### src/rtl/step_sequencer.sv
// Multi-step timing sequencer: start walks a step index through STEPS programmable-length steps.
// Optional run statistics (x, y) are built when STEP_SEQ_STATS_EN is defined.
module step_sequencer #(
  parameter int WIDTH  = 8,
  parameter int STEPS  = 4,
  parameter int STEP_W = $clog2(STEPS)
) (
  input  logic                   clk,
  input  logic                   rst,
  input  logic                   start,
  input  logic                   loop,
  input  logic                   pause,
  input  logic                   abort,
  input  logic [STEPS*WIDTH-1:0] tc,
  output logic                   busy,
  output logic                   done,
  output logic [STEP_W-1:0]      i,
  output logic [WIDTH-1:0]       c1,
  output logic [STEPS-1:0]       act,
  output logic [WIDTH-1:0]       x,
  output logic [WIDTH-1:0]       y
);

  localparam logic [1:0] IDLE = 2'd0;
  localparam logic [1:0] RUN  = 2'd1;
  localparam logic [1:0] DONE = 2'd2;

  logic [1:0]       state;
  logic             loop_r;
  logic [WIDTH-1:0] cur_tc;
  logic             step_end;
  logic             last;

  assign cur_tc   = tc[int'(i)*WIDTH +: WIDTH];
  assign step_end = (c1 == cur_tc);
  assign last     = (i == STEP_W'(STEPS-1));

  assign busy = (state == RUN);
  assign done = (state == DONE);
  assign act  = busy ? (STEPS'(1) << i) : '0;

  always_ff @(posedge clk) begin
    if (rst) begin
      state  <= IDLE;
      loop_r <= 1'b0;
      i      <= '0;
      c1     <= '0;
    end else begin
      case (state)
        IDLE: begin
          if (start) begin
            i      <= '0;
            c1     <= '0;
            loop_r <= loop;
            state  <= RUN;
          end
        end
        RUN: begin
          if (abort) begin
            state <= IDLE;
          end else if (!pause) begin
            if (!step_end) begin
              c1 <= c1 + WIDTH'(1);
            end else begin
              c1 <= '0;
              if (!last)       i     <= i + STEP_W'(1);
              else if (loop_r) i     <= '0;
              else             state <= DONE;
            end
          end
        end
        DONE:    state <= IDLE;
        default: state <= IDLE;
      endcase
    end
  end

`ifdef STEP_SEQ_STATS_EN
  logic start_acc;
  logic run_adv;
  logic [WIDTH-1:0] x_q;
  logic [WIDTH-1:0] y_q;

  assign start_acc = (state == IDLE) && start;
  assign run_adv   = (state == RUN) && !abort && !pause;

  // x saturates, y wraps
  always_ff @(posedge clk) begin
    if (rst) begin
      x_q <= '0;
      y_q <= '0;
    end else if (start_acc) begin
      x_q <= '0;
      y_q <= '0;
    end else if (run_adv) begin
      if (x_q != '1) x_q <= x_q + WIDTH'(1);
      if (step_end)  y_q <= y_q + WIDTH'(1);
    end
  end

  assign x = x_q;
  assign y = y_q;
`else
  assign x = '0;
  assign y = '0;
`endif

endmodule
### config.mk
export PLATFORM = ihp-sg13g2
export DESIGN_NAME = step_sequencer
export DESIGN_NICKNAME = d
export VERILOG_FILES = /design/src/rtl/step_sequencer.sv
export SDC_FILE = /design/constraint.sdc
export NUM_CORES = 1
export LEC_CHECK = 0
export BUFFER_PORTS_ARGS = -buffer_cell sg13g2_buf_2
export CORE_MARGIN = 22
export CORE_UTILIZATION = 47
export DETAILED_ROUTE_END_ITERATION = 6
export GPL_TIMING_DRIVEN = 0
export MAX_ROUTING_LAYER = Metal4
export PLACE_DENSITY_LB_ADDON = 0.12
export SETUP_SLACK_MARGIN = 0.4
export SLEW_MARGIN = 5
export SYNTH_ARGS = -nofsm -noshare
export SYNTH_HDL_FRONTEND = slang
export SYNTH_SLANG_ARGS = --single-unit
### constraint.sdc
create_clock -name clk -period 1.9 [get_ports clk]
set_clock_uncertainty 0.1 [all_clocks]
set_input_delay 0.19 -clock clk [delete_from_list [all_inputs] [get_ports clk]]
set_output_delay 0.19 -clock clk [all_outputs]
set_load 0.05 [all_outputs]
==> out/results.ini <==
[status]
status = finished, final reports clean

[timing]
layout_worst_path_cycle_share_pct = 80.8
final.setup.tns_ps = 0
worst_pin_slew_ps = 225
drv_slew = 0
setup_violations = 0
min_period_ps = 1530
drv_fanout = 0
timing.fmax_mhz = 652
slew_headroom_pct = 91.0
whs_ps = 145
rsz0062_at_grt = yes
hold_violations = 0

[critical_path]
max_stage_delay_ps = 230
cpMostUsedCell = buf_16
worstPathMaxFanout = 8
regToRegSetupSlack_ps = 370
worstSetupEndpointType = register
critPathKind = register to register
path_cells = buf_16 > buf_16 > buf_16 > mux4_1 > xnor2_1 > nand4_1 > buf_4 > o21ai_1 > buf_4 > a221oi_1
start_kind = register
crit_family = buffers and inverters
worst-path-buf-inv = 5
crit_required_ps = 1840
arrival_ps = 1480
critPathSlowestCell = dfrbpq_2

[run]
cap_violations = 0

[die]
core_area_sq_um = 4230
initial_core_util_pct = 48.6
die_h_microns = 110
die_w_microns = 110
taps = 0
num_io_pins = 70
dieArea_sq_um = 12100
rows = 17

[routing]
route.detailed.drc = 0
dr.pass1.iters = 4
drt-total-wl_microns = 5770
drt_iter0_markers = 90
drtAntennaViolNets = 0
wl_per_cell_microns = 25.3
via_per_inst = 5.16
num_vias = 1176

[power]
p_sw_share_pct = 24.0
total_power_mw = 0.605
combPwrFrac_pct = 22.7
power_switching_mw = 0.145
power.leakage_nw = 93.1
p_per_area_nw_per_um2 = 202
peakVddDrop_mv = 2.14
p_int_mw = 0.460
pwr-share-clk_pct = 15.0
p_seq_share_pct = 62.3

[placed_design]
dp.cells = 212
portBuffers = 53
gp_congestion = 0.698
dpl.hpwl_microns = 4860

[synthesis]
ys_types = 26
syn_inst = 127
syn-cell-area_sq_um = 2060
ys_seq_area_share_pct = 31.0
yosys_warnings = 1
synth.avg_cell_area_sq_um = 16.2
ys_ff_latch = 13

[finish]
nets = 267
drive_above_1_share_pct = 31.6
multi_input_area_sq_um = 1150
area_growth_syn_to_layout_pct = 45.5
area.sequential_sq_um = 640
diodes = 0
final_cell_mix = 60 x buf_2, 29 x buf_1, 16 x tielo, 13 x tiehi, 11 x dfrbpq_1
fin_cells = 228
final_common_cell = buf_2
final_util_pct = 70.8
fillers = 223

[clocking]
cts_sinks = 13
cts_made_buffers = 3
clk_pin_slew_worst_paths_ps = 80
cts-root-buf = buf_2
cts_tree = done
cts_max_path_buffers = 2
cts_hold_buf = 0
cts_max_level = 1
clock_latency_ps = 180

[min_path]
hold_path_class = input pin to register

[global_route]
gr-total-overflow = 0
grt_pass1_wl_microns = 8630
grt_pass1_vias = 1197
antenna_found_initial = 0
grt_usage_pct = 9.18
grt_start_max_net_pins = 9

==> timing repair <==
item,in CTS,in global routing
pin swaps,10,6
resized for setup,8,5
endpoints found under the setup margin,14,12
setup buffers,8,4
==> path summary, 6_finish.rpt <==
check / startpoint / end / cells after the start
min: pause / state[1] / 3
min reg2reg: c1[6] / c1[6] / 2
max reg2reg: i[0] / c1[4] / 10
max: i[0] / c1[4] / 10
==> kinds of logic (layout without fill, tap and decap cells) <==
| family | count (synthesis) | count (layout) | share of synthesized area, % |
|---|---|---|---|
| buffers and inverters | 30 | 104 | 13.9 |
| multiplexers | 10 | 10 | 16.6 |
| XOR/XNOR | 8 | 8 | 5.65 |
| flip-flops | 13 | 13 | 31.0 |
| other | 2 | 29 | 0.706 |
| AO/OA/AOI/OAI | 19 | 19 | 10.9 |
| AND/OR/NAND/NOR | 45 | 45 | 21.4 |
==> worst min-delay path, stage by stage <==
cell	delay (ps)
buf_2	60
or2_1	100
nor4_2	50
==> sequential cells by signal (all words and copies together), names as in the netlist <==
signal	cells
loop_r	1
state	2
c1	8
i	2
==> power groups by stage <==
stage	Sequential (mW)	Combinational, mW	Clock, mW
3_3_place_gp	0.385	0.125	0
6_report	0.377	0.137	0.0908
5_1_grt	0.376	0.148	0.106
2_1_floorplan	0.388	0.0842	0
3_5_place_dp	0.385	0.130	0
4_1_cts	0.377	0.132	0.0960
==> per-stage QoR <==
step | worst slack, ps | instance area (sq um)
floorplan | 330 | 2260
global placement | 285 | 2740
detailed placement | -26.4 | 2770
CTS | 376 | 2940
global route | 279 | 2990
finish | 365 | 2990
==> synth_stat cells, drive strengths merged <==
master  number  area (sq um)
dfrbpq      13           637
nand2        7          50.8
a221oi       9           131
nand2b       5          45.4
nor2         3          21.8
mux4         8           305
nand3b       1          12.7
o21ai        9          81.6
nand3        3          27.2
and2         2          18.1
tiehi        1          7.26
buf         23           247
nand4        4          43.5
or4          1          14.5
inv          7          38.1
tielo        1          7.26
nor4         2          21.8
nor3         7          63.5
nor2b        1          9.07
or2          1          9.07
or3          8           102
a22oi        1          10.8
xnor2        8           116
mux2         2          36.3
==> final cells by class <==
type / instances / share of cell area, %
clock buffer: 3 / 0.910
timing repair buffer: 70 / 22.4
tie: 29 / 7.03
clock inverter: 1 / 0.182
buffer: 23 / 8.43
inverter: 7 / 1.27
sequential: 13 / 21.4
multi-input combinational: 82 / 38.4
==> layer usage <==
| layer | vias to the layer above | wire [microns] | GRT usage, % |
|---|---|---|---|
| Metal5 | - | 0 | - |
| Metal1 | 645 | - | - |
| Metal4 | 0 | 191 | 0 |
| Metal2 | 490 | 3440 | 18.9 |
| Metal3 | 41 | 2140 | 8.80 |
Note: power is estimated with default switching activity, not from simulation.
